$ cat src/rtl/wb_arbiter.sv
// Round-robin arbiter sharing the single ROB writeback port between NUM_REQ
// execution units. The winner is picked combinationally from rr_ptr_q onward,
// its payload is registered and presented to the ROB one cycle later.
//
// Ports:
//   clk_i, rstn_i          clock, synchronous active-low reset
//   flush_i                drop in-flight writeback, suppress grants, reset pointer
//   req_valid_i            per-requester result available
//   req_ready_o            one-hot grant (combinational from valid, pointer, flush)
//   req_rob_idx_i          packed ROB indices, slice i = [i*ROB_IDX_W +: ROB_IDX_W]
//   req_result_i           packed results, slice i = [i*DATA_W +: DATA_W]
//   req_new_pc_i           packed next PCs
//   req_branch_taken_i     per-requester branch taken flag
//   wb_valid_o, wb_*_o     registered writeback toward the ROB
//   grant_idx_o            requester index held in the wb register (0 when idle)
module wb_arbiter #(
    parameter int unsigned NUM_REQ   = 3,
    parameter int unsigned ROB_IDX_W = 3,
    parameter int unsigned DATA_W    = 32
) (
    input  logic                           clk_i,
    input  logic                           rstn_i,
    input  logic                           flush_i,
    input  logic [NUM_REQ-1:0]             req_valid_i,
    output logic [NUM_REQ-1:0]             req_ready_o,
    input  logic [NUM_REQ*ROB_IDX_W-1:0]   req_rob_idx_i,
    input  logic [NUM_REQ*DATA_W-1:0]      req_result_i,
    input  logic [NUM_REQ*DATA_W-1:0]      req_new_pc_i,
    input  logic [NUM_REQ-1:0]             req_branch_taken_i,
    output logic                           wb_valid_o,
    output logic [ROB_IDX_W-1:0]           wb_rob_idx_o,
    output logic [DATA_W-1:0]              wb_result_o,
    output logic [DATA_W-1:0]              wb_new_pc_o,
    output logic                           wb_branch_taken_o,
    output logic [$clog2(NUM_REQ)-1:0]     grant_idx_o
);

    localparam int unsigned IDX_W = $clog2(NUM_REQ);

    logic [IDX_W-1:0] rr_ptr_q;
    logic [IDX_W-1:0] grant_idx_c;
    logic [IDX_W-1:0] cand_c;
    logic             grant_any_c;
    logic [NUM_REQ-1:0] grant_c;

    // Circular priority search starting at rr_ptr_q; flush suppresses any grant.
    always_comb begin
        grant_c     = '0;
        grant_idx_c = '0;
        grant_any_c = 1'b0;
        cand_c      = '0;
        for (int j = 0; j < NUM_REQ; j++) begin
            cand_c = IDX_W'((32'(rr_ptr_q) + 32'(j)) % NUM_REQ);
            if (!grant_any_c && !flush_i && req_valid_i[cand_c]) begin
                grant_any_c     = 1'b1;
                grant_idx_c     = cand_c;
                grant_c[cand_c] = 1'b1;
            end
        end
    end

    assign req_ready_o = grant_c;

    // Pointer and writeback register; payload is zeroed whenever nothing is granted.
    always_ff @(posedge clk_i) begin
        if (!rstn_i || flush_i) begin
            rr_ptr_q          <= '0;
            wb_valid_o        <= 1'b0;
            wb_rob_idx_o      <= '0;
            wb_result_o       <= '0;
            wb_new_pc_o       <= '0;
            wb_branch_taken_o <= 1'b0;
            grant_idx_o       <= '0;
        end else if (grant_any_c) begin
            rr_ptr_q          <= (grant_idx_c == IDX_W'(NUM_REQ - 1)) ? '0
                                                                      : grant_idx_c + IDX_W'(1);
            wb_valid_o        <= 1'b1;
            wb_rob_idx_o      <= req_rob_idx_i[32'(grant_idx_c) * ROB_IDX_W +: ROB_IDX_W];
            wb_result_o       <= req_result_i[32'(grant_idx_c) * DATA_W +: DATA_W];
            wb_new_pc_o       <= req_new_pc_i[32'(grant_idx_c) * DATA_W +: DATA_W];
            wb_branch_taken_o <= req_branch_taken_i[grant_idx_c];
            grant_idx_o       <= grant_idx_c;
        end else begin
            wb_valid_o        <= 1'b0;
            wb_rob_idx_o      <= '0;
            wb_result_o       <= '0;
            wb_new_pc_o       <= '0;
            wb_branch_taken_o <= 1'b0;
            grant_idx_o       <= '0;
        end
    end

endmodule
$ cat config.mk
export PLATFORM = asap7
export DESIGN_NAME = wb_arbiter
export DESIGN_NICKNAME = d
export VERILOG_FILES = /design/src/rtl/wb_arbiter.sv
export SDC_FILE = /design/constraint.sdc
export NUM_CORES = 1
export LEC_CHECK = 0
export ABC_AREA = 1
export BUFFER_PORTS_ARGS = -buffer_cell BUFx2_ASAP7_75t_R
export CAP_MARGIN = 15
export CORE_MARGIN = 1
export CORE_UTILIZATION = 40
export CORNER = WC
export CTS_BUF_LIST = BUFx16f_ASAP7_75t_R
export CTS_CLUSTER_SIZE = 30
export DETAILED_ROUTE_END_ITERATION = 8
export PLACE_DENSITY_LB_ADDON = 0.25
export SLEW_MARGIN = 25
export SYNTH_ARGS = -nofsm -noshare
export SYNTH_HDL_FRONTEND = slang
export SYNTH_SLANG_ARGS = --single-unit
export TNS_END_PERCENT = 10
$ cat constraint.sdc
# times in ps, capacitances in fF
create_clock -name clk_i -period 650 [get_ports clk_i]
set_clock_uncertainty 10 [all_clocks]
set_input_delay 32.5 -clock clk_i [delete_from_list [all_inputs] [get_ports clk_i]]
set_output_delay 32.5 -clock clk_i [all_outputs]
set_load 3 [all_outputs]
==> qor.csv, run 1 <==
stage,metric,value,unit
clock_network,htree depth,3,
logic_synthesis,library cells used by synthesis,19,
timing,final setup margin,40.44,ps
cells_and_area,Final Non-Filler Cells,1176,
timing,unrepaired setup endpoints after global routing,no,
logic_synthesis,Post-Syn Nets,872,
grt,vias in the first global route,6983,
logic_synthesis,"FFs w/ async S/R, synth",0,
cells_and_area,Final Util,0.6010,
worst_hold_path,Hold Path Depth,4,
placement,I/O Buffers,283,
timing,worst slew pin tran,143.1,ps
placement,Final GP Congestion,0.5601,
worst_setup_path,flop2flop setup slack,40,ps
routing,DRT Wirelength,1.963,mm
status,outcome,finished clean,
worst_setup_path,worst r2r src,rr_ptr_q[1],
worst_setup_path,Critical Path Fanout Max,31,
logic_synthesis,commonest register cell after synthesis,DFFHQNx1,
floorplan,DIE AREA,250.0,sq um
worst_hold_path,worst min-delay path endpoint,wb_new_pc_o[13],
logic_synthesis,Seq cells post-synth,73,
clock_network,CTS tree,built,
floorplan,die height,15.81,microns
floorplan,Die X,15.81,microns
routing,Routed WL per cell,1.669,microns
clock_network,total CTS buffers,9,
pwr,total power,0.0003478,W
logic_synthesis,register area share after synthesis,0.2790,
logic_synthesis,Post-Synthesis Cells,662,
worst_setup_path,reg2reg path depth,12,
worst_hold_path,worst hold start,req_new_pc_i[77],
cells_and_area,nets@finish,1282,
pwr,P_leak,1523,nW
pwr,cell area power density,3113,mW/mm^2
worst_hold_path,HP Class,input pin to flip-flop,
worst_setup_path,CP Class,flip-flop to flip-flop,
pwr,peak supply drop,1287,uV
placement,Detail Placement HPWL,1.478,mm
timing,Final Cycle Share,0.9378,
grt,GRT Util Overall,0.09729,
cells_and_area,Layout fillers,1010,
worst_setup_path,Worst setup EP type,flip-flop,
grt,GR Overflow Total,0,
routing,1st-pass router iterations,4,
clock_network,Longest Clk Path Bufs,2,
timing,final hold vios,0,
worst_setup_path,"Data required, critical path",686,ps
timing,Finish-stage setup viols,0,
cells_and_area,synthesis-to-finish area growth,46.44,%
cells_and_area,"commonest non-fill, non-tap cells in the layout","BUFx2, INVx1, NAND2x1",
floorplan,Top Ports,284,
routing,DR iter-0 viols,107,
routing,vias per cell,5.724,
timing,Final min period,609.6,ps
routing,post-route ant nets,0,
clock_network,clock latency on the worst-skew pair,65,ps
grt,first-pass GRT wire length,3.141,mm
clock_network,Clock Pin Slew Worst Setup and Hold Paths,16,ps
cells_and_area,share of layout cells above drive strength 1,0.4359,
placement,post-placement setup slack,62.54,ps
clock_network,Clock Root Buffer,BUFx16f,
worst_setup_path,critical path arrival,645,ps
logic_synthesis,syn avg cell area,0.1153,sq um
logic_synthesis,synthesized area,76.30,sq um
routing,DR vias,6731,
clock_network,clock sink count,73,
timing,Peak Freq,1641,MHz
worst_setup_path,crit path launch type,flip-flop,
timing,worst relative slew slack,0.5528,
worst_setup_path,R2R Path End,wb_result_o[7],
cells_and_area,antenna cells,0,
grt,largest net degree at the start of global routing,39,
routing,Post-route DRC,0,
run,max cap viols,0,
cells_and_area,"commonest non-fill, non-tap cell in the layout",BUFx2,
floorplan,Rows,50,
logic_synthesis,synth warn,1,
placement,Inst Count DP,1025,
timing,Final Max Slew Viols,0,
timing,setup TNS,0,ps
floorplan,core region area,185.9,sq um
floorplan,Initial Util,0.4104,
Yosys cell counts, drive strengths merged, types with 2 or more instances:
| library cell | number | area [sq um] |
|---|---|---|
| AOI21 | 74 | 8.631 |
| AND2 | 3 | 0.2624 |
| INV | 155 | 6.882 |
| NOR3 | 6 | 0.9623 |
| BUF | 46 | 3.907 |
| OAI21 | 73 | 8.515 |
| NAND3 | 73 | 11.71 |
| DFFHQN | 73 | 21.29 |
| NOR2 | 7 | 0.6124 |
| AO21 | 2 | 0.1750 |
| NAND2 | 148 | 13.12 |
through the flow:
stage,instance area (sq um),hold slack (ps)
final,111.7,18.58
after global routing,111.7,17.55
after CTS,111.7,16.00
after detailed placement,98.56,57.96
after global placement,98.56,57.96
after floorplan,76.30,29.73
layout make-up:
cell class                      count  area [sq um]  share of cell area
Clock inverter                      6        0.3499            0.003132
Clock buffer                        9         2.887             0.02584
Timing Repair Buffer              445         33.17              0.2969
Inverter                          155         6.882             0.06159
Multi-Input combinational cell    388         44.22              0.3958
Sequential cell                    73         21.30              0.1907
Tap cell                          100         2.916             0.02610
routing by layer:
layer  wire, microns  GRT usage  vias to the layer above
M4               257    0.04198                      180
M7                 0          0                        -
M3               871     0.1887                      420
M6                 0          0                        0
M1                 -          -                     2838
M5               182    0.05254                        0
M2               650     0.1948                     3293
sequential cells by signal, summed over array words and instances (netlist names):
signal             count
grant_idx_o            2
rr_ptr_q               2
wb_branch_taken_o      1
wb_new_pc_o           32
wb_result_o           32
wb_rob_idx_o           3
wb_valid_o             1
kinds of logic after synthesis:
family / after synthesis / synth area share
and+or+nand+nor: 238 / 0.3507
buffers and inverters: 201 / 0.1414
AOI/OAI and AO/OA: 150 / 0.2289
DFF: 73 / 0.2790
power breakdown:
group          switching (W)  internal (W)  total [W]
logic              0.0000559     0.0000500   0.000107
clock network      0.0000450     0.0000760   0.000121
registers         0.00000236      0.000117   0.000120
total               0.000103      0.000243   0.000348
worst max-delay path by stage:
stage / start / end / slack (ps) / cells after the start
after global placement: rr_ptr_q[0] / wb_result_o[30] / 68 / 12
after global routing: rr_ptr_q[1] / req_ready_o[0] / 15 / 11
after detailed placement: rr_ptr_q[0] / wb_result_o[29] / 63 / 12
after CTS: rr_ptr_q[0] / req_ready_o[0] / 20 / 11
after floorplan: rr_ptr_q[1] / wb_result_o[13] / 151 / 12
final: rr_ptr_q[1] / wb_result_o[7] / 40 / 12
what timing repair did:
action | 4_1_cts | 5_1_grt
hold buffers | 136 | 0
setup buffers | 0 | 0
gates resized for setup | 0 | 1
endpoints found under the setup margin | 0 | 1
endpoints found under the hold margin | 68 | 0
worst max-delay path, stage by stage, from the launching register on:
cell	delay, ps
DFFHQNx1	133
INVx4	44
NAND2x1	36
AOI21x1	29
OAI21x1	35
NAND2x1	34
NOR3x1	31
INVx1	28
AOI21x1	29
BUFx5	79
NAND2x1	35
OAI21x1	18
BUFx2	30
Power figures use the tool's default switching activity.
==> run 2: changes to the inputs <==
CELL_PAD_IN_SITES_DETAIL_PLACEMENT = 0   (was unset)
CELL_PAD_IN_SITES_GLOBAL_PLACEMENT = 1   (was unset)
CORE_UTILIZATION = 36   (was 40)
==> qor.csv, run 2 (synthesis results as in run 1) <==
stage,metric,value,unit
worst_hold_path,Hold Path Depth,4,
clock_network,Clock Pin Slew Worst Setup and Hold Paths,17,ps
routing,wire length on M2,744,microns
clock_network,total CTS buffers,9,
timing,final hold vios,0,
placement,Final GP Congestion,0.5528,
pwr,peak supply drop,1278,uV
pwr,cell area power density,3287,mW/mm^2
worst_setup_path,Critical Path Fanout Max,41,
placement,Detail Placement HPWL,1.535,mm
pwr,total power,0.0003699,W
grt,first-pass GRT wire length,3.270,mm
clock_network,clock sink count,73,
worst_setup_path,worst r2r src,rr_ptr_q[1],
cells_and_area,"commonest non-fill, non-tap cell in the layout",BUFx2,
placement,I/O Buffers,283,
status,outcome,finished clean,
timing,Final Hold Slack,17.27,ps
cells_and_area,Layout fillers,1184,
grt,GR Overflow Total,0,
clock_network,htree depth,3,
worst_setup_path,CP most frequent cell,NAND2x1,
timing,Final Max Slew Viols,0,
clock_network,Clock Root Buffer,BUFx16f,
floorplan,Initial Util,0.3670,
worst_setup_path,critical path arrival,651,ps
worst_setup_path,reg2reg path depth,12,
clock_network,postcts setup bufs,0,
cells_and_area,synthesis-to-finish area growth,47.47,%
floorplan,Rows,53,
worst_setup_path,"Data required, critical path",685,ps
worst_setup_path,R2R Path End,wb_result_o[17],
worst_setup_path,crit path launch type,flip-flop,
timing,setup TNS,0,ps
worst_setup_path,CP Class,flip-flop to flip-flop,
routing,Routed WL per cell,1.712,microns
pwr,P_leak,1538,nW
timing,Final min period,615.5,ps
routing,M3 WL,881,microns
worst_setup_path,crit path buf inv count,4,
routing,DR iter-0 viols,75,
routing,post-route ant nets,0,
routing,DR vias,6783,
timing,Peak Freq,1625,MHz
worst_setup_path,Worst setup EP type,flip-flop,
worst_setup_path,top cell family by delay on the critical path,buffers and inverters,
timing,Finish-stage setup viols,0,
routing,Top Metal Used,M5,
worst_hold_path,worst min-delay path endpoint,wb_new_pc_o[16],
cells_and_area,largest registers,"wb_new_pc_o: 32 flops, wb_result_o: 32 flops, wb_rob_idx_o: 3 flops",
worst_setup_path,critical path's largest stage delay,133,ps
worst_setup_path,WP depth,12,
cells_and_area,nets@finish,1280,
worst_setup_path,crit-path cells,INVx4 -> NAND2x1 -> AOI21x1 -> OAI21x1 -> NAND2x1 -> NOR3x1 -> INVx1 -> AOI21x1 -> BUFx6f -> NAND2x1 -> OAI21x1 -> BUFx2,
grt,GRT Util Overall,0.09107,
floorplan,Die X,16.56,microns
clock_network,Longest Clk Path Bufs,2,
timing,worst relative slew slack,0.4509,
grt,vias in the first global route,7088,
routing,M4 WL post-DR,222,microns
run,max cap viols,0,
timing,Final Cycle Share,0.9469,
cells_and_area,"commonest non-fill, non-tap cells in the layout","BUFx2, INVx1, NAND2x1",
cells_and_area,share of layout cells above drive strength 1,0.4353,
floorplan,core region area,207.9,sq um
clock_network,clock latency on the worst-skew pair,66,ps
worst_setup_path,slowest CP cell,DFFHQNx1,
routing,Post-route DRC,0,
floorplan,die height,16.56,microns
routing,1st-pass router iterations,4,
floorplan,Top Ports,284,
routing,vias per cell,5.743,
worst_hold_path,worst hold start,req_new_pc_i[80],
timing,unrepaired setup endpoints after global routing,no,
routing,DRT Wirelength,2.022,mm
clock_network,CTS tree,built,
timing,worst slew pin tran,175.7,ps
worst_hold_path,HP Class,input pin to flip-flop,
worst_setup_path,flop2flop setup slack,34,ps
cells_and_area,antenna cells,0,
clock_network,post_cts resized,0,
grt,largest net degree at the start of global routing,44,
floorplan,DIE AREA,274.2,sq um
-- run 2: cell types whose count changed in the layout (fill, tap and decap cells not counted) --
cell and delta:
BUFx2 -5, BUFx16f +2, BUFx3 +2, INVx2 -2, BUFx6f +1, DFFHQNx1 +1
DFFHQNx2 -1, INVx1 -1, INVx3 +1, INVx6 +1
-- run 2: worst reg2reg max path, delay by kind of cell (launching register included) --
family / cells / stage delay, ps
AO/OA/AOI/OAI: 4 / 111
buffers and inverters: 4 / 165
flip-flops: 1 / 133
AND/OR/NAND/NOR: 4 / 177
-- run 2: worst max path at each step --
stage	start	endpoint	slack [ps]
detailed placement	rr_ptr_q[1]	wb_result_o[10]	75
global placement	rr_ptr_q[1]	wb_result_o[15]	81
CTS	rr_ptr_q[1]	req_ready_o[0]	35
global route	rr_ptr_q[1]	req_ready_o[0]	8
finish	rr_ptr_q[1]	wb_result_o[17]	34
floorplan	rr_ptr_q[1]	wb_result_o[13]	151
-- run 2: routing by layer --
layer	up-vias	GRT usage
M3	399	0.1653
M5	0	0.04967
M7	-	0
M1	2835	-
M2	3384	0.1929
M4	165	0.04192
M6	0	0
-- run 2: layout make-up --
cell class	instances	area (sq um)	area share
Multi-Input combinational cell	388	44.22	0.3930
Timing Repair Buffer	443	33.13	0.2944
Tap cell	106	3.091	0.02747
Sequential cell	73	21.29	0.1892
Clock buffer	11	3.528	0.03136
Clock inverter	5	0.3791	0.003369
Inverter	155	6.882	0.06116
-- run 2: metrics by stage --
| step | worst slack [ps] | cell area (sq um) | util | instances |
|---|---|---|---|---|
| floorplan | 150.9 | 76.30 | - | 662 |
| global placement | 81.45 | 98.69 | 0.4748 | 1029 |
| detailed placement | 74.98 | 98.69 | 0.4748 | 1029 |
| CTS | 34.90 | 112.5 | 0.5413 | 1181 |
| global route | 8.376 | 112.5 | 0.5413 | 1181 |
| finish | 34.49 | 112.5 | 0.5413 | 1181 |
-- run 2: where the power goes --
group | switching, W | total, W | internal (W)
sequential | 0.00000215 | 0.000119 | 0.000117
combinational | 0.0000561 | 0.000107 | 0.0000501
clock | 0.0000501 | 0.000143 | 0.0000930
-- run 2: timing repair --
item                                    4_1_cts  5_1_grt
hold buffers                                136        0
endpoints found under the setup margin        0        0
endpoints found under the hold margin        68        0
==> run 3: changes to the inputs <==
PLACE_DENSITY = 0.93   (was unset)
PLACE_DENSITY_LB_ADDON = unset   (was 0.25)
==> qor.csv, run 3 (synthesis results as in run 1) <==
stage,metric,value,unit
placement,I/O Buffers,283,
clock_network,htree depth,3,
clock_network,Clock Pin Slew Worst Setup and Hold Paths,16,ps
worst_setup_path,CP startpoint,rr_ptr_q[0],
grt,vias in the first global route,6921,
cells_and_area,nets@finish,1279,
pwr,P_sw,0.0001062,W
pwr,Clock power frac,0.382,
routing,DRT Wirelength,2.008,mm
timing,Peak Freq,1632,MHz
timing,Final Max Slew Viols,0,
worst_setup_path,flop2flop setup slack,39,ps
timing,worst slew pin tran,167.5,ps
floorplan,DIE AREA,274.2,sq um
floorplan,Top Ports,284,
placement,Detail Placement HPWL,1.540,mm
timing,unrepaired setup endpoints after global routing,no,
worst_setup_path,"Data required, critical path",608,ps
grt,first-pass GRT wire length,3.263,mm
clock_network,total CTS buffers,9,
cells_and_area,share of layout cells above drive strength 1,0.4358,
pwr,internal power,0.0002589,W
placement,Final GP Congestion,0.5325,
clock_network,clock sink count,73,
status,outcome,finished clean,
routing,1st-pass router iterations,3,
timing,worst relative slew slack,0.4766,
routing,wire length on M2,729,microns
cells_and_area,Layout fillers,1073,
grt,largest net degree at the start of global routing,47,
routing,vias per cell,5.836,
pwr,Sw Share,0.2896,
timing,Final Hold Slack,18.10,ps
routing,DR vias,6886,
cells_and_area,largest registers,"wb_new_pc_o: 32 flops, wb_result_o: 32 flops, wb_rob_idx_o: 3 flops",
timing,Final Cycle Share,0.9425,
floorplan,die height,16.56,microns
cells_and_area,"commonest non-fill, non-tap cell in the layout",BUFx2,
worst_setup_path,critical path arrival,570,ps
timing,Final min period,612.7,ps
pwr,sequential share of power,0.326,
pwr,Logic pwr share,0.292,
worst_setup_path,reg2reg path depth,13,
worst_setup_path,CP Class,flip-flop to output port,
routing,M3 WL,872,microns
pwr,total power,0.0003666,W
timing,setup TNS,0,ps
clock_network,postcts setup bufs,0,
routing,DR iter-0 viols,90,
worst_setup_path,crit path launch type,flip-flop,
floorplan,core region area,207.9,sq um
floorplan,Rows,53,
worst_setup_path,R2R Path End,wb_rob_idx_o[0],
worst_setup_path,worst r2r src,rr_ptr_q[0],
cells_and_area,antenna cells,0,
cells_and_area,synthesis-to-finish area growth,47.05,%
floorplan,Die X,16.56,microns
timing,Finish-stage setup viols,0,
clock_network,Longest Clk Path Bufs,2,
pwr,cell area power density,3267,mW/mm^2
run,max cap viols,0,
grt,GR Overflow Total,0,
pwr,peak supply drop,1355,uV
routing,post-route ant nets,0,
timing,final hold vios,0,
placement,Area after DPL,98.43,sq um
cells_and_area,cell area after layout,112.2,sq um
clock_network,clock latency on the worst-skew pair,65,ps
clock_network,CTS tree,built,
grt,GRT Util Overall,0.09046,
worst_setup_path,crit path capture,req_ready_o[0],
floorplan,Initial Util,0.3670,
routing,M4 WL post-DR,242,microns
worst_setup_path,Worst setup EP type,output port,
clock_network,Clock Root Buffer,BUFx16f,
pwr,P_leak,1528,nW
routing,Routed WL per cell,1.702,microns
worst_setup_path,Critical Path Fanout Max,11,
worst_hold_path,HP Class,input pin to flip-flop,
routing,Post-route DRC,0,
cells_and_area,"commonest non-fill, non-tap cells in the layout","BUFx2, INVx1, NAND2x1",
run 3: cell count changes in the layout (fill, tap and decap cells not counted):
cell,previous run,this run
DFFHQNx2,0,1
BUFx2,428,426
INVx6,1,0
INVx3,2,1
BUFx6f,9,6
INVx2,3,5
DFFHQNx1,73,72
BUFx3,3,8
BUFx5,3,2
run 3: critical path, cell delays in order (launching register included):
cell and delay [ps]:
DFFHQNx1 122, BUFx2 60, NAND2x2 22, NAND2x2 30
NOR2x1 22, OAI21x1 31, INVx2 26, NAND3x1 38
BUFx6f 45, NAND2x1 39, NOR3x1 26, BUFx2 40
run 3: through the flow:
step | util | setup slack [ps] | std cells
floorplan | - | 150.9 | 662
global placement | 0.4735 | 75.28 | 1028
detailed placement | 0.4735 | 68.55 | 1028
CTS | 0.5397 | 27.13 | 1180
global route | 0.5397 | 7.155 | 1180
finish | 0.5397 | 37.35 | 1180
run 3: power groups by stage:
stage | Sequential [W] | Clock, W | Combinational, W
2_1_floorplan | 0.000121 | 0 | 0.0000640
3_3_place_gp | 0.000122 | 0 | 0.0000947
3_5_place_dp | 0.000122 | 0 | 0.0000951
4_1_cts | 0.000119 | 0.000142 | 0.000107
5_1_grt | 0.000120 | 0.000145 | 0.000113
6_report | 0.000119 | 0.000140 | 0.000107
run 3: timing repair:
| action | in CTS | in global routing |
|---|---|---|
| endpoints found under the setup margin | 0 | 1 |
| hold buffers | 136 | 0 |
| gates resized for setup | 0 | 1 |
| hold endpoints to repair | 68 | 0 |
run 3: final cells by class:
cell class | count | area, sq um | share of cell area
tap | 106 | 3.091 | 0.02755
multi-input combinational | 388 | 44.22 | 0.3942
inverter | 155 | 6.882 | 0.06134
timing repair buffer | 442 | 32.86 | 0.2929
clock inverter | 5 | 0.3062 | 0.002729
sequential | 73 | 21.30 | 0.1899
clock buffer | 11 | 3.528 | 0.03145
run 3: layer usage:
| metal | vias to the layer above | GRT usage |
|---|---|---|
| M1 | 2833 | - |
| M2 | 3443 | 0.1929 |
| M3 | 433 | 0.1654 |
| M4 | 161 | 0.04474 |
| M5 | 8 | 0.04311 |
| M6 | 8 | 0 |
| M7 | - | 0 |
run 3: worst min-delay path by stage:
| stage | from | endpoint | slack [ps] | depth (start not counted) |
|---|---|---|---|---|
| after global routing | req_result_i[90] | wb_result_o[26] | 15 | 4 |
| after global placement | req_new_pc_i[34] | wb_new_pc_o[2] | 58 | 3 |
| after floorplan | req_result_i[56] | wb_result_o[24] | 30 | 2 |
| after CTS | req_new_pc_i[89] | wb_new_pc_o[25] | 15 | 4 |
| final | req_result_i[90] | wb_result_o[26] | 18 | 4 |
| after detailed placement | req_rob_idx_i[4] | wb_rob_idx_o[1] | 58 | 3 |
